### config.mk
export PLATFORM = ihp-sg13g2
export DESIGN_NAME = time_set_ctrl
export DESIGN_NICKNAME = d
export VERILOG_FILES = /design/src/rtl/time_set_pkg.sv /design/src/rtl/btn_debounce.sv /design/src/rtl/time_set_ctrl.sv
export SDC_FILE = /design/constraint.sdc
export NUM_CORES = 1
export LEC_CHECK = 0
export BUFFER_PORTS_ARGS = -buffer_cell sg13g2_buf_2
export CAP_MARGIN = 20
export CORE_AREA = 22 22 181 153
export CTS_CLUSTER_DIAMETER = 40
export CTS_CLUSTER_SIZE = 4
export DETAILED_ROUTE_END_ITERATION = 8
export DIE_AREA = 0 0 203 175
export PLACE_DENSITY_LB_ADDON = 0.3
export SYNTH_ARGS = -nofsm -noshare
export SYNTH_HDL_FRONTEND = slang
export SYNTH_HIERARCHICAL = 1
export SYNTH_SLANG_ARGS = --single-unit
### constraint.sdc
create_clock -name clk -period 1.2 [get_ports clk]
set_input_delay 0.24 -clock clk [delete_from_list [all_inputs] [get_ports clk]]
set_output_delay 0.24 -clock clk [all_outputs]
set_load 0.01 [all_outputs]
### src/rtl/time_set_pkg.sv
// time_set_pkg: shared state codes for the time-setting sequencer.
// The state code doubles as the display's selected-field number, so the
// enum values are fixed: RUN is 0, SEC..YEAR are 1..6.
package time_set_pkg;

  localparam int ST_W       = 3;
  localparam int NUM_FIELDS = 6;

  typedef enum logic [ST_W-1:0] {
    ST_RUN   = 3'd0,
    ST_SEC   = 3'd1,
    ST_MIN   = 3'd2,
    ST_HOUR  = 3'd3,
    ST_DAY   = 3'd4,
    ST_MONTH = 3'd5,
    ST_YEAR  = 3'd6
  } state_t;

  // Successor in the MODE cycle RUN->SEC->...->YEAR->RUN.
  function automatic state_t next_field(input state_t s);
    case (s)
      ST_RUN:   return ST_SEC;
      ST_SEC:   return ST_MIN;
      ST_MIN:   return ST_HOUR;
      ST_HOUR:  return ST_DAY;
      ST_DAY:   return ST_MONTH;
      ST_MONTH: return ST_YEAR;
      default:  return ST_RUN;
    endcase
  endfunction

endpackage

### src/rtl/btn_debounce.sv
// btn_debounce: two-flop synchroniser, stability counter and press detector
// for one raw push-button. The accepted level only changes after the synced
// input has differed from it for DEBOUNCE_CYC consecutive cycles; press is a
// single-cycle pulse in the cycle the accepted level rises.
module btn_debounce #(
  parameter int DEBOUNCE_CYC = 1_000_000
) (
  input  logic clk,
  input  logic rst_p,
  input  logic btn,
  output logic level,
  output logic press
);

  localparam int CNT_W = $clog2(DEBOUNCE_CYC + 1);

  logic             sync_a_reg;
  logic             sync_b_reg;
  logic [CNT_W-1:0] cnt_reg;
  logic             level_reg;
  logic             press_reg;

  // Synchronise, count consecutive differing cycles, accept and flag rising edges.
  always_ff @(posedge clk or negedge rst_p) begin
    if (!rst_p) begin
      sync_a_reg <= 1'b0;
      sync_b_reg <= 1'b0;
      cnt_reg    <= '0;
      level_reg  <= 1'b0;
      press_reg  <= 1'b0;
    end else begin
      sync_a_reg <= btn;
      sync_b_reg <= sync_a_reg;
      press_reg  <= 1'b0;
      if (sync_b_reg != level_reg) begin
        if (cnt_reg == CNT_W'(DEBOUNCE_CYC - 1)) begin
          level_reg <= sync_b_reg;
          press_reg <= sync_b_reg;
          cnt_reg   <= '0;
        end else begin
          cnt_reg <= cnt_reg + CNT_W'(1);
        end
      end else begin
        cnt_reg <= '0;
      end
    end
  end

  assign level = level_reg;
  assign press = press_reg;

endmodule

### src/rtl/time_set_ctrl.sv
// time_set_ctrl: turns debounced MODE/UP presses into the pause and
// field-increment controls of the time core plus the display's field
// select and blink. MODE steps through RUN->SEC->...->YEAR->RUN; UP in an
// edit state emits one inc pulse for that field. An idle timer drops back
// to RUN, and a blink timer blanks the selected field periodically.
// Optional feature macro: AUTOREPEAT_EN -- holding UP produces repeat
// increments after REPEAT_DELAY_CYC, then every REPEAT_RATE_CYC.
module time_set_ctrl
  import time_set_pkg::*;
#(
  parameter int DEBOUNCE_CYC     = 1_000_000,
  parameter int TIMEOUT_CYC      = 500_000_000,
  parameter int BLINK_HALF_CYC   = 25_000_000,
  parameter int REPEAT_DELAY_CYC = 25_000_000,
  parameter int REPEAT_RATE_CYC  = 5_000_000
) (
  input  logic            clk,
  input  logic            rst_p,
  input  logic            btn_mode,
  input  logic            btn_up,
  output logic            pause,
  output logic            inc_sec,
  output logic            inc_min,
  output logic            inc_hour,
  output logic            inc_day,
  output logic            inc_month,
  output logic            inc_year,
  output logic [ST_W-1:0] sel_field,
  output logic            field_vis
);

  localparam int IDLE_W  = $clog2(TIMEOUT_CYC + 1);
  localparam int BLINK_W = $clog2(BLINK_HALF_CYC + 1);

  state_t                state_reg;
  state_t                state_next;
  logic                  pause_reg;
  logic [NUM_FIELDS-1:0] inc_reg;
  logic [NUM_FIELDS-1:0] inc_next;
  logic [IDLE_W-1:0]     idle_reg;
  logic [BLINK_W-1:0]    blink_cnt_reg;
  logic                  vis_reg;

  logic mode_level;
  logic mode_press;
  logic up_level;
  logic up_press;
  logic in_edit;
  logic state_change;
  logic up_fire;
  logic rep_fire;
  logic inc_fire;
  logic timeout_hit;

  btn_debounce #(.DEBOUNCE_CYC(DEBOUNCE_CYC)) u_mode_db (
    .clk   (clk),
    .rst_p (rst_p),
    .btn   (btn_mode),
    .level (mode_level),
    .press (mode_press)
  );

  btn_debounce #(.DEBOUNCE_CYC(DEBOUNCE_CYC)) u_up_db (
    .clk   (clk),
    .rst_p (rst_p),
    .btn   (btn_up),
    .level (up_level),
    .press (up_press)
  );

  assign in_edit = (state_reg != ST_RUN);

  // Event decode: MODE outranks UP, and any press or increment defers the timeout.
  always_comb begin
    up_fire     = up_press & ~mode_press & in_edit;
    inc_fire    = up_fire | rep_fire;
    timeout_hit = in_edit & ~mode_press & ~up_press & ~inc_fire &
                  (idle_reg == IDLE_W'(TIMEOUT_CYC - 1));
    state_next  = state_reg;
    if (mode_press) begin
      state_next = next_field(state_reg);
    end else if (timeout_hit) begin
      state_next = ST_RUN;
    end
    state_change = (state_next != state_reg);
  end

  // Field state register with pause registered alongside it.
  always_ff @(posedge clk or negedge rst_p) begin
    if (!rst_p) begin
      state_reg <= ST_RUN;
      pause_reg <= 1'b0;
    end else begin
      state_reg <= state_next;
      pause_reg <= (state_next != ST_RUN);
    end
  end

  // One inc line per field; only the line matching the current state can fire.
  for (genvar gi = 0; gi < NUM_FIELDS; gi++) begin : g_inc
    assign inc_next[gi] = inc_fire && (state_reg == state_t'(gi + 1));
  end

  // Registered increment pulses, high for the single cycle after the event.
  always_ff @(posedge clk or negedge rst_p) begin
    if (!rst_p) begin
      inc_reg <= '0;
    end else begin
      inc_reg <= inc_next;
    end
  end

  // Idle timer: runs only in edit states, restarted by entry, presses and increments.
  always_ff @(posedge clk or negedge rst_p) begin
    if (!rst_p) begin
      idle_reg <= '0;
    end else if (!in_edit || state_change || mode_press || up_press || inc_fire) begin
      idle_reg <= '0;
    end else begin
      idle_reg <= idle_reg + IDLE_W'(1);
    end
  end

  // Blink timer: field visible in RUN, restarts visible on entry and on each increment.
  always_ff @(posedge clk or negedge rst_p) begin
    if (!rst_p) begin
      blink_cnt_reg <= '0;
      vis_reg       <= 1'b1;
    end else if (state_next == ST_RUN || state_change || inc_fire) begin
      blink_cnt_reg <= '0;
      vis_reg       <= 1'b1;
    end else if (blink_cnt_reg == BLINK_W'(BLINK_HALF_CYC - 1)) begin
      blink_cnt_reg <= '0;
      vis_reg       <= ~vis_reg;
    end else begin
      blink_cnt_reg <= blink_cnt_reg + BLINK_W'(1);
    end
  end

`ifdef AUTOREPEAT_EN
  localparam int REP_MAX = (REPEAT_DELAY_CYC > REPEAT_RATE_CYC) ? REPEAT_DELAY_CYC
                                                                : REPEAT_RATE_CYC;
  localparam int REP_W   = $clog2(REP_MAX + 1);

  logic             rep_active_reg;
  logic             rep_first_reg;
  logic [REP_W-1:0] rep_cnt_reg;

  // rep_cnt counts cycles since the press (first repeat) or since the last repeat pulse.
  assign rep_fire = rep_active_reg & up_level & in_edit & ~mode_press &
                    (rep_first_reg ? (rep_cnt_reg == REP_W'(REPEAT_DELAY_CYC - 1))
                                   : (rep_cnt_reg == REP_W'(REPEAT_RATE_CYC - 1)));

  // Repeat timer: armed by an accepted UP press, cancelled by release or any state change.
  always_ff @(posedge clk or negedge rst_p) begin
    if (!rst_p) begin
      rep_active_reg <= 1'b0;
      rep_first_reg  <= 1'b1;
      rep_cnt_reg    <= '0;
    end else if (mode_press || state_change || !up_level || !in_edit) begin
      rep_active_reg <= 1'b0;
      rep_first_reg  <= 1'b1;
      rep_cnt_reg    <= '0;
    end else if (up_fire) begin
      rep_active_reg <= 1'b1;
      rep_first_reg  <= 1'b1;
      rep_cnt_reg    <= REP_W'(1);
    end else if (rep_fire) begin
      rep_first_reg  <= 1'b0;
      rep_cnt_reg    <= '0;
    end else if (rep_active_reg) begin
      rep_cnt_reg    <= rep_cnt_reg + REP_W'(1);
    end
  end

  logic unused_levels;
  assign unused_levels = &{1'b0, mode_level};
`else
  assign rep_fire = 1'b0;

  // Held levels and repeat timing only matter when auto-repeat is built in.
  logic unused_levels;
  assign unused_levels = &{1'b0, mode_level, up_level,
                           REPEAT_DELAY_CYC[0], REPEAT_RATE_CYC[0]};
`endif

  assign pause     = pause_reg;
  assign sel_field = state_reg;
  assign field_vis = vis_reg;
  assign inc_sec   = inc_reg[0];
  assign inc_min   = inc_reg[1];
  assign inc_hour  = inc_reg[2];
  assign inc_day   = inc_reg[3];
  assign inc_month = inc_reg[4];
  assign inc_year  = inc_reg[5];

endmodule
======== Word-level counts from Yosys, hierarchy flattened ========
Index checks and enable logic that the tools add are counted.
cells by class
  shift operators ......................... 0
  $add $sub $neg .......................... 4
  divide/modulo/power cells ............... 0
  magnitude comparators ................... 0
  bitwise logic cells ..................... 10
  reductions and logical operators ........ 20
  equal/unequal tests ..................... 13
  $mul .................................... 0
  mux-type cells .......................... 16
operator list
  kind                                                             number
  20-bit 2-to-1 mux                                                4
  25-bit 2-to-1 mux                                                2
  20-bit by 1-bit adder with 20-bit output, second input constant  2
  20-bit == test, second input constant                            2
  29-bit by 1-bit adder with 29-bit output, second input constant  1
  29-bit == test, second input constant                            1
  29-bit 2-to-1 mux                                                1
  25-bit by 1-bit adder with 25-bit output, second input constant  1
  25-bit == test, second input constant                            1
  3-bit one-hot mux with 6 select lines                            1
  3-bit == test, second input constant                             3
  1-bit AND                                                        6
  3-bit by 2-bit == test with 1-bit output, second input constant  2
  1-bit logical AND                                                6
  3-bit zero test                                                  2
  1-bit logical OR                                                 6
  1-bit 2-to-1 mux                                                 6
  3-bit 2-to-1 mux                                                 2
  3-bit nonzero test                                               2
  1-bit inverter                                                   4
  2-bit AND reduction                                              2
  3-bit by 1-bit == test with 1-bit output, second input constant  1
  3-bit != test                                                    1
  1-bit != test                                                    2
  2 further kinds                                                  2
word-level totals
  bits in read-only memories .............. 0
  input bits .............................. 4
  latch bits .............................. 0
  flip-flop bits (word level) ............. 113
  RAM bits ................................ 0
  memories ................................ 0

======== Logic depth before layout (Yosys ltp) ========
Gate-level depths: netlist (run 1).
  word-level depth ........................ 14
  mapped depth ............................ 8
  gate-level depth less buffers ........... 5

======== Hierarchy ========
The synthesis (run 1) kept the hierarchy.
by module, submodules not included
  module         sequential area each (um2)  cells each  area an instance (um2)  instances
  time_set_ctrl  3184.3                      315         5744.4                  1
  btn_debounce   1175.7                      114         2101.1                  2

======== Worst setup path after synthesis (run 1) ========
Ideal clock, no wire load.
  kind .................................... reg-to-reg
  start ................................... register u_mode_db.cnt_reg[0]
  end ..................................... register u_mode_db.level_reg, in the netlist u_mode_db/level
  arrival ................................. 1083 ps
  data required time ...................... 1078 ps
  path slack .............................. -5 ps
  path buffers ............................ 0
  clock period less this slack ............ 1205 ps
  cell stages (with the launch flop) ...... 5
  library setup time ...................... 122 ps
  path through ............................ dfrbpq_1 -> and4_2 -> nand3_1 -> nor4_2 -> mux2_1
on the way
  cells in the longest elaborated chain, start to end .. 2
RTL lines
  item                                  line                source
  from (decl)                           btn_debounce.sv:19  logic [CNT_W-1:0] cnt_reg;
  from (signal assigned)                btn_debounce.sv:41  cnt_reg <= cnt_reg + CNT_W'(1);
  20-bit == test                        btn_debounce.sv:36  if (cnt_reg == CNT_W'(DEBOUNCE_CYC - 1)) begin
  2-bit AND reduction (no source line)  --
  to (signal assigned)                  btn_debounce.sv:37  level_reg <= sync_b_reg;
  to (decl)                             btn_debounce.sv:20  logic level_reg;
Every way passes these cells.
A chain may end at the register's enable or synchronous reset.

======== Worst setup path after layout (run 1) ========
  start ................................... register idle_reg[3]
  end ..................................... register idle_reg[28]
on the way
  cells in the longest elaborated chain, start to end .. 10
  elaborated cells between the ends (all ways) .. 11
  classes of those cells .................. add/sub (1); eq/ne (2); mux (3); bitwise (1); reduce/logical (4)
RTL lines
  item                           line                  source
  from (decl)                    time_set_ctrl.sv:40   logic [IDLE_W-1:0] idle_reg;
  from (signal assigned)         time_set_ctrl.sv:120  idle_reg <= idle_reg + IDLE_W'(1);
  29-bit == test                 time_set_ctrl.sv:78   (idle_reg == IDLE_W'(TIMEOUT_CYC - 1));
  1-bit AND                      time_set_ctrl.sv:77   timeout_hit = in_edit & ~mode_press & ~up_press & ~inc_fire &
  3-bit 2-to-1 mux               time_set_ctrl.sv:82   end else if (timeout_hit) begin
  3-bit 2-to-1 mux               time_set_ctrl.sv:80   if (mode_press) begin
  3-bit != test                  time_set_ctrl.sv:85   state_change = (state_next != state_reg);
  1-bit logical OR (4 in a row)  time_set_ctrl.sv:117  end else if (!in_edit || state_change || mode_press || up_press || inc_fire) begin
  29-bit 2-to-1 mux (*)          time_set_ctrl.sv:117
Mark *: on every way between the ends. The rest lies on a longest branch, timed or not.

==> results.md, run 1 <==
* Initial Util at 0.487
* # diodes at 0
* Wire per inst at 22.4 µm
* Via density at 5.90
* Yosys top cell by area: dfrbpq_1
* Crit path largest cell delay at approximately 0.18 ns
* Mux cell area share after synthesis at 0.00730
* Max FFs per register at 29
* YS warnings at 5
* DRT iter0 DRCs at 136
* DR pass1 iterations at 4
* Final wirelength at 16300 µm
* Crit path from: idle_reg[3]$_DFF_PN0_
* Drt drc at 0
* Final Max Slew Viols at 0
* Die footprint at 0.0355 mm²
* Violated checks: max-fanout violations, negative setup slack
* Post-Syn Nets at 547
* Synth Register Bits at 113
* Simple-gate share of the synthesized area at 0.273
* Worst slew margin at 0.875
* Ranking of synthesized cells by area: dfrbpq_1, nor2_1, xor2_1, xnor2_1, nand4_1
* Root Driver: buf_8
* Worst-path clk slew at 0.02 ns
* Metal2 Wirelength at 9200 µm
* Critical path, cell by cell: nand4_1 > buf_2 > nor4_2 > buf_2 > nand3_1 > xnor2_1 > nor2_1
* CTS tree: done
* Filler Cell Count at 984
* DP Cell Count at 640
* Fin Clk Skew at roughly 0.0096 ns
* Synth Cell Area at just under 0.01 mm²
* First-pass GRT wire length at 27100 µm
* Max Root-Sink Buffers at 3
* Crit path max fanout at 6
* Xor/xnor cell area share of the yosys netlist at 0.123
* Count leader, synth: dfrbpq_1
* Setup crit end kind: flip-flop
* Worst reg2reg path depth at 7
* Final Hold Fails at 0
* Core ar. at 0.0204 mm²
* Top Usage Layer GRT: Metal2
* GRT Metal4 Usage at 0
* Gpl congestion at 0.480
* FF-to-FF Start: idle_reg[3]$_DFF_PN0_
* Leakage at 559 nW
* Layout net count at 719
* Setup WS post-layout at -0.0509 ns
* RSZ-0062 raised after global routing: yes
* N_taps at 0
* Worst endpoint required time at around 1.4 ns
* Clk sinks at 113
* Chip height at roughly 180 µm
* Area growth syn-to-layout at 30.4%
* Critical Path Slowest Stage Cell: dfrbpq_1
* Metal4 WL at 162 µm
* Pwr per Cell Area at slightly above 800 mW/mm²
* Compound-Gate Fraction of Synth Area at 0.0133
* Placed cell area at roughly 0.011 mm²
* CP Class: flip-flop to flip-flop
* Final instance area at 0.0130 mm²
* Grt total ovfl at 0
* Distinct cells, synth at 32
* Min cycle time layout at 1.25 ns
* Worst Path Arrival at about 1.5 ns
* Largest family of logic cells by synthesized area: simple AND/OR/NAND/NOR gates
* Worst setup path end: idle_reg[28]$_DFF_PN0_
* Commonest cells post-synth: dfrbpq_1, nor2_1, xor2_1, xnor2_1
* Peak Freq at 0.799 GHz
* # Max-Cap Violations at 0
* # rows at 34
* Die Wd at between 200 and 250 µm
* Initial antenna violation count at 0
* CTS H-tree depth at 5
* Share of the synthesized area in the top cell type at 0.557
* Post-synth top flop: dfrbpq_1
* Global Route Usage Sum at 0.0633
* Number of global-route vias before repair at 4602
* Number of CTS-inserted buffers at 49
* Largest net degree at the start of global routing at 17
* Startpoint Class: flip-flop
* Overall via count from detail_route at 4298
* Post-synthesis sequential area ratio at 0.557
* RR Endpoint: idle_reg[28]$_DFF_PN0_
* Syn Inst Count at 543
* Syn Area/Cell at about 18 µm²
* Ports at 15
* Final Setup Violations at 22
* Port bufs at 14
* Fin crit share at 1.04
* Outcome: finished with violations
* Crit-path most repeated cell: buf_2
* Non-Filler Instances at 728
* Fraction of layout cells with a size suffix above 1 at 0.235
* Routed Antenna Nets at 0
* Worst vdd ir at between 0.008 and 0.009 V
* Latest clock arrival within the worst-skew pair at 0.36 ns
* Metal2 usage in global routing at 0.158
* Max-fanout violation count at 1
* Actual slew at the worst max-slew pin at between 0.3 and 0.4 ns
* WL Metal3 at 6960 µm
* Hold WC Path Type: primary input to asynchronous set/reset pin
* HPWL Detailed at 10900 µm
* Flop2flop setup slack at -0.05 ns
* Global routing Metal3 resource utilization at 0.102
through the flow:
stage | worst slack, ns | util | TNS (ns) | total power [W] | hold WS [ns]
finish | -0.0509 | 0.635 | -0.348 | 0.0108 | 0.174
global route | -0.141 | 0.635 | -3.74 | 0.0110 | 0.162
CTS | -0.0114 | 0.613 | -0.0145 | 0.0108 | 0.176
detailed placement | -0.0945 | 0.531 | -1.89 | 0.00529 | 0.187
global placement | -0.0705 | 0.531 | -1.31 | 0.00529 | 0.185
floorplan | 0.0161 | - | 0 | 0.00520 | 0.184
repair_timing:
action,in CTS,in global routing
endpoints found under the hold margin,2,0
endpoints found under the setup margin,61,69
hold buffers,2,0
pin swaps,9,54
setup buffers,5,17
resized for setup,6,70
where the power goes:
part | switching (W) | internal (W)
Combinational | 0.0000801 | 0.0000407
Clock | 0.00153 | 0.00398
Sequential | 0.0000100 | 0.00513
Total | 0.00162 | 0.00915
cells by family after synthesis:
| group | after synthesis |
|---|---|
| flops | 113 |
| xor+xnor | 84 |
| simple gates | 294 |
| buf+inv | 34 |
| mux | 4 |
| compound gates | 14 |
how the worst min path moves through the flow:
stage | from | end | slack (ns)
3_5_place_dp | u_mode_db/sync_a_reg$_DFF_PN0_ | u_mode_db/sync_b_reg$_DFF_PN0_ | 0.19
2_1_floorplan | u_mode_db/sync_a_reg$_DFF_PN0_ | u_mode_db/sync_b_reg$_DFF_PN0_ | 0.18
6_report | rst_p | u_mode_db/cnt_reg[12]$_DFF_PN0_ | 0.17
3_3_place_gp | u_mode_db/sync_a_reg$_DFF_PN0_ | u_mode_db/sync_b_reg$_DFF_PN0_ | 0.19
4_1_cts | rst_p | u_mode_db/cnt_reg[12]$_DFF_PN0_ | 0.18
5_1_grt | rst_p | u_mode_db/cnt_reg[12]$_DFF_PN0_ | 0.16
layer usage:
layer / up-vias / share of wire
Metal2: 1940 / 0.56
Metal1: 2313 / -
Metal5: - / 0
Metal3: 45 / 0.43
Metal4: 0 / 0.0099
worst max-delay path, delay by kind of cell, from the launching register on:
kind / cells / cell delay, ns
simple gates: 4 / 0.53
flops: 1 / 0.18
xor+xnor: 1 / 0.14
buf+inv: 2 / 0.29
cell usage in the layout (no fill, tap or decap), types with 3 or more instances in the layout:
| cell | synthesis | final |
|---|---|---|
| nor2_1 | 99 | 65 |
| nand3_1 | 31 | 31 |
| nand2b_1 | 6 | 6 |
| buf_8 | 2 | 40 |
| nand2_2 | 0 | 3 |
| and4_2 | 2 | 3 |
| buf_2 | 3 | 35 |
| nor4_2 | 3 | 9 |
| nor2_2 | 4 | 38 |
| and2_1 | 15 | 15 |
| nand3b_1 | 3 | 3 |
| o21ai_1 | 11 | 11 |
| inv_1 | 17 | 32 |
| xnor2_1 | 37 | 37 |
| xor2_1 | 47 | 47 |
| and3_1 | 9 | 9 |
| nand4_1 | 31 | 31 |
| buf_1 | 10 | 86 |
| nor2b_1 | 7 | 6 |
| buf_16 | 0 | 20 |
| nand2_1 | 28 | 25 |
| dfrbpq_2 | 0 | 14 |
| and4_1 | 5 | 4 |
| nor4_1 | 24 | 18 |
| dfrbpq_1 | 113 | 99 |
| buf_4 | 2 | 4 |
| nor3_1 | 17 | 16 |
| mux2_1 | 4 | 4 |
| or4_1 | 5 | 5 |
final cells by class:
| type | instances | area, µm² | area share |
|---|---|---|---|
| clock buffer | 49 | 1500 | 0.116 |
| clock inverter | 15 | 81.6 | 0.00629 |
| inverter | 17 | 92.5 | 0.00713 |
| multi-input combinational | 396 | 4350 | 0.336 |
| sequential | 113 | 5560 | 0.429 |
| timing repair buffer | 138 | 1380 | 0.106 |
(Power assumes the default switching activity.)
==> run 2, diff against run 1 <==
Settings changed: CORE_AREA 22 22 181 153 to 22 22 182 153, DIE_AREA 0 0 203 175 to 0 0 204 175, SYNTH_HIERARCHICAL 1 to not set.
==> run 2 against run 1 <==
Critical path depth unchanged. First-iteration DRC count rose by 23%. Hold slack better by 0.017 ns. Core utilization down 0.70 points. Final area shrank 0.50%. Global-route usage fell by 0.26 points. The run still ends with max-fanout violations, negative setup slack unresolved. Flip-flop and latch count stayed put. Clock power hardly changed. Critical endpoint is now blink_cnt_reg[16]$_DFF_PN0_. Maximum frequency down 2.7%. Clock-buffer cell count stayed put.
==> results.md, run 2 <==
* Outcome: finished with violations
* Violated checks: max-fanout violations, negative setup slack
* DRT iter0 DRCs at 167
* Largest net degree at the start of global routing at 17
* Count leader, synth: dfrbpq_1
* Final Max Slew Viols at 0
* Post-synthesis sequential area ratio at 0.554
* Overall via count from detail_route at 4223
* Filler Cell Count at 1003
* Ports at 15
* Final Setup Violations at 52
* Crit path largest cell delay at ~0.24 ns
* Setup crit end kind: flip-flop
* Root Driver: buf_8
* Delay-heaviest family, CP: simple AND/OR/NAND/NOR gates
* Share of the synthesized area in the top cell type at 0.554
* Global Route Usage Sum at 0.0607
* CTS H-tree depth at 5
* YS warnings at 1
* N_taps at 0
* Actual slew at the worst max-slew pin at 0.226 ns
* Post-synth top flop: dfrbpq_1
* First-pass GRT wire length at approximately 26000 µm
* Gpl congestion at 0.474
* Chip height at 175 µm
* Die footprint at about 0.036 mm²
* Clk sinks at 113
* Pre-CTS WS at -0.0884 ns
* Number of global-route vias before repair at 4417
* Leakage at ~570 nW
* Syn Area/Cell at 18.3 µm²
* Area growth syn-to-layout at 29.2%
* Final Hold Fails at 0
* Bufs and invs on worst path at 2
* Hold WC Path Type: flip-flop to flip-flop
* Setup WS post-layout at -0.0857 ns
* Number of CTS-inserted buffers at 49
* Port bufs at 14
* Via density at 5.75
* Post-Syn Nets at between 500 and 600
* Multi-input logic area at 0.00419 mm²
* Final wirelength at 15900 µm
* DR pass1 iterations at 5
* Commonest cells post-synth: dfrbpq_1, nor2_1, xor2_1, xnor2_1
* Worst slew margin at 0.910
* Drt drc at 0
* Layout net count at 726
* Fin crit share at 1.07
* # diodes at 0
* Min cycle time layout at 1.29 ns
* Initial Util at 0.486
* Worst vdd ir at 0.0105 V
* Distinct cells, synth at 31
* Most common library cell in the layout ignoring fill and taps: dfrbpq_1
* Routed Antenna Nets at 0
* CP Class: flip-flop to flip-flop
* Post-Route Setup TNS at -2.15 ns
* Synth Cell Area at 0.00999 mm²
* # Max-Cap Violations at 0
* Flip-flop and latch area at 0.00555 mm²
* Pwr per Cell Area at 834 mW/mm²
* Ranking of synthesized cells by area: dfrbpq_1, xor2_1, nor2_1, xnor2_1, nand3_1
* Critical path, cell by cell: nand2_1 > nor4_1 > nand4_1 > buf_2 > nand3_1 > buf_2 > nor2_1
* Worst-path clk slew at 0.02 ns
* Latest clock arrival within the worst-skew pair at roughly 0.36 ns
* Most frequent cells in the layout: dfrbpq_1, buf_1, nor2_1
* HPWL Detailed at 10700 µm
* Worst Path Arrival at 1.53 ns
* Initial antenna violation count at 0
* Worst endpoint required time at 1.45 ns
* Yosys top cell by area: dfrbpq_1
* # rows at 34
* Critical Path Slowest Stage Cell: nor4_1
* Max-fanout violation count at 1
* Fin Clk Skew at ~0.0064 ns
* Crit path max fanout at 4
* Synth Register Bits at 113
* Max FFs per register at 29
* Wire per inst at 21.7 µm
* Syn Inst Count at 545
* CTS tree: done
* Crit-path most repeated cell: buf_2
* Fraction of layout cells with a size suffix above 1 at 0.219
* Max Root-Sink Buffers at 3
* Core ar. at 0.0205 mm²
* Grt total ovfl at 0
* Die Wd at slightly above 200 µm
* Peak Freq at between 0.7 and 0.8 GHz
* RSZ-0062 raised after global routing: yes
* Startpoint Class: flip-flop
run 2: path summary, 6_finish.rpt:
kind | end | depth (start not counted) | slack [ns] | from
setup / recovery | blink_cnt_reg[16]$_DFF_PN0_ | 7 | -0.09 | idle_reg[27]$_DFF_PN0_
hold / removal | u_mode_db.sync_b_reg$_DFF_PN0_ | 0 | 0.19 | u_mode_db.sync_a_reg$_DFF_PN0_
setup reg to reg | blink_cnt_reg[16]$_DFF_PN0_ | 7 | -0.09 | idle_reg[27]$_DFF_PN0_
hold reg to reg | u_mode_db.sync_b_reg$_DFF_PN0_ | 0 | 0.19 | u_mode_db.sync_a_reg$_DFF_PN0_
max in group asynchronous | idle_reg[0]$_DFF_PN0_ | 3 | 0.64 | rst_p
min in group asynchronous | u_mode_db.sync_b_reg$_DFF_PN0_ | 2 | 0.25 | rst_p
run 2: area by class of cell:
cell class | count | area share
inverters | 17 | 0.00717
repair buffers | 156 | 0.115
clock buffers | 49 | 0.117
flip-flops and latches | 113 | 0.430
clock inverters | 15 | 0.00633
multi-input cells | 385 | 0.325
run 2: power by group:
| group | internal, W | total [W] | switching [W] |
|---|---|---|---|
| Clock | 0.00398 | 0.00551 | 0.00153 |
| Sequential | 0.00513 | 0.00513 | 0.00000642 |
| Combinational | 0.0000425 | 0.000125 | 0.0000824 |
run 2: metrics by stage:
stage | hold WS [ns] | total power, W | instance area (µm²) | instances | util
finish | 0.191 | 0.0108 | 12900 | 735 | 0.628
detailed placement | 0.186 | 0.00529 | 10700 | 638 | 0.521
global placement | 0.188 | 0.00528 | 10700 | 638 | 0.521
global route | 0.192 | 0.0110 | 12900 | 735 | 0.628
CTS | 0.193 | 0.0108 | 12400 | 713 | 0.605
floorplan | 0.184 | 0.00520 | 9990 | 545 | -
run 2: worst reg2reg max path: stages, from the launching register on:
cell and delay [ns]:
dfrbpq_1 0.19, nand2_1 0.12, nor4_1 0.24, nand4_1 0.21
buf_2 0.14, nand3_1 0.09, buf_2 0.14, nor2_1 0.04
run 2: timing repair:
action | in CTS | in global routing
resized for setup | 13 | 63
endpoints found under the setup margin | 51 | 71
pin swaps | 13 | 49
setup buffers | 9 | 23
hold buffers | 2 | 0
cloned | 0 | 0
hold endpoints to repair | 2 | 0
run 2: kinds of logic after synthesis:
group	share of synthesized area
compound gates	0.00999
buf+inv	0.0430
xor+xnor	0.129
flops	0.554
simple gates	0.260
mux	0.00363
run 2: metal layers:
| metal | GRT usage | wire (µm) | part of all wire |
|---|---|---|---|
| Metal5 | 0 | 0 | 0 |
| Metal3 | 0.0980 | 6640 | 0.42 |
| Metal2 | 0.151 | 9080 | 0.57 |
| Metal4 | 0 | 210 | 0.013 |
==> run 3, diff against run 2 <==
Settings changed: CAP_MARGIN 20 to 10, CORE_AREA 22 22 182 153 to 20 20 180 151, DIE_AREA 0 0 204 175 to 0 0 200 171.
Clock period 1.2 ns to 1.65 ns, I/O delays scaled along.
==> run 3 against run 2 <==
The flow finishes with violations (max-fanout violations). Wire length shrank 4.0%. Hold slack got worse by 0.13 ns. Via count is 6.9% lower. Largest cell class unchanged. Highest routed layer unchanged.
==> results.md, run 3 (synthesis results as in run 2) <==
* Min cycle time layout at 1.52 ns
* Ports at 15
* Fraction of layout cells with a size suffix above 1 at 0.125
* Setup crit end kind: flip-flop
* Grt total ovfl at 0
* Latest clock arrival within the worst-skew pair at 0.36 ns
* DR pass1 iterations at 4
* Clk sinks at 113
* Pwr per Cell Area at roughly 670 mW/mm²
* Core ar. at ~0.02 mm²
* Number of global-route vias before repair at 4149
* Layout Utilization at 0.589
* Worst endpoint required time at 1.87 ns
* Final Max Slew Viols at 0
* Worst vdd ir at 0.0123 V
* HPWL Detailed at 10400 µm
* Outcome: finished with violations
* Initial antenna violation count at 0
* Overall via count from detail_route at 3932
* Largest net degree at the start of global routing at 17
* Number of CTS-inserted buffers at 49
* First-pass GRT wire length at 25700 µm
* Gpl congestion at between 0.4 and 0.5
* Final Power at 0.00782 W
* Area growth syn-to-layout at 17.5%
* CTS H-tree depth at 5
* Port bufs at 14
* Worst Path Arrival at 1.74 ns
* Most common library cell in the layout ignoring fill and taps: dfrbpq_1
* Initial Util at 0.501
* WL Metal3 at 6720 µm
* RSZ-0062 raised after global routing: no
* Drt drc at 0
* Fin crit share at 0.920
* Final instance area at 0.0117 mm²
* Final wirelength at about 15000 µm
* Global Route Usage Sum at 0.0636
* Wire per inst at 24.0 µm
* Die footprint at 0.0342 mm²
* Worst-path clk slew at 0.02 ns
* Root Driver: buf_8
* Post-Route Setup TNS at 0 ns
* Max-fanout violation count at 1
* CP Class: flip-flop to flip-flop
* Crit path max fanout at 7
* Layout net count at roughly 630
* Fin Clk Skew at approximately 0.0083 ns
* Leakage at 590 nW
* CTS tree: done
* Worst slew margin at 0.855
* Resized cells post-CTS at 0
* Max FFs per register at 29
* Startpoint Class: flip-flop
* CTS hold repair buffers at 0
* Max Root-Sink Buffers at 3
* # Max-Cap Violations at 0
* Metal4 WL at 223 µm
* Final Hold Fails at 0
* Peak Freq at about 0.66 GHz
* Chip height at roughly 170 µm
* Hold WC Path Type: primary input to flip-flop
* # rows at 33
* Final Setup Violations at 0
* Die Wd at 200 µm
* Actual slew at the worst max-slew pin at 0.364 ns
* Violated checks: max-fanout violations
* Routed Antenna Nets at 0
* Most frequent cells in the layout: dfrbpq_1, nor2_1, xor2_1
* Postcts setup bufs at 0
* Metal2 Wirelength at 8340 µm
* Placed cell area at between 0.01 and 0.015 mm²
* DRT iter0 DRCs at 176
* N_taps at 0
* # diodes at 0
* Via density at 6.16
[run 3: cell types whose count changed in the layout (fill, tap and decap cells not counted), moves of 8 or more]
| cell | change |
|---|---|
| nor2_1 | +30 |
| buf_1 | -64 |
| nor2_2 | -30 |
| dfrbpq_2 | -8 |
| buf_2 | -17 |
| buf_8 | -11 |
| dfrbpq_1 | +8 |
[run 3: final timing paths]
check / from / slack (ns) / end / cells after the start
setup / recovery: u_up_db.cnt_reg[0]$_DFF_PN0_ / 0.13 / u_up_db.cnt_reg[12]$_DFF_PN0_ / 5
hold / removal: btn_mode / 0.06 / u_mode_db.sync_a_reg$_DFF_PN0_ / 1
min in group asynchronous: rst_p / 0.23 / u_mode_db.cnt_reg[4]$_DFF_PN0_ / 1
hold reg to reg: u_up_db.sync_a_reg$_DFF_PN0_ / 0.19 / u_up_db.sync_b_reg$_DFF_PN0_ / 0
setup reg to reg: u_up_db.cnt_reg[0]$_DFF_PN0_ / 0.13 / u_up_db.cnt_reg[12]$_DFF_PN0_ / 5
max in group asynchronous: rst_p / 0.99 / u_up_db.cnt_reg[13]$_DFF_PN0_ / 3
[run 3: critical path: stages, from the launching register on]
cell	delay, ns
dfrbpq_1	0.22
nand4_1	0.32
nor4_2	0.36
nand4_1	0.23
xor2_1	0.15
nor2_1	0.10
[run 3: power by group]
group	internal, W	total [W]	switching, W
registers	0.00373	0.00374	0.00000928
clock network	0.00289	0.00401	0.00112
logic	0.0000229	0.0000753	0.0000523
[run 3: per-layer routing]
layer	up-vias	GRT usage	share of wire
Metal5	-	0	0
Metal4	0	0	0.015
Metal3	47	0.101	0.44
Metal2	1800	0.160	0.55
Metal1	2085	-	-
[run 3: stage by stage]
stage	setup WS (ns)	hold slack (ns)	cells
finish	0.131	0.0569	638
CTS	0.0977	0.0423	637
detailed placement	0.138	0.185	573
global placement	0.197	0.186	573
floorplan	0.440	0.184	545
global route	0.0174	0.0380	638
[run 3: area by class of cell]
| type | count | area, µm² |
|---|---|---|
| clock buffer | 49 | 1500 |
| clock inverter | 15 | 81.6 |
| fill | 1002 | 8200 |
| inverter | 17 | 92.5 |
| multi-input combinational | 385 | 4030 |
| sequential | 113 | 5540 |
| timing repair buffer | 59 | 503 |
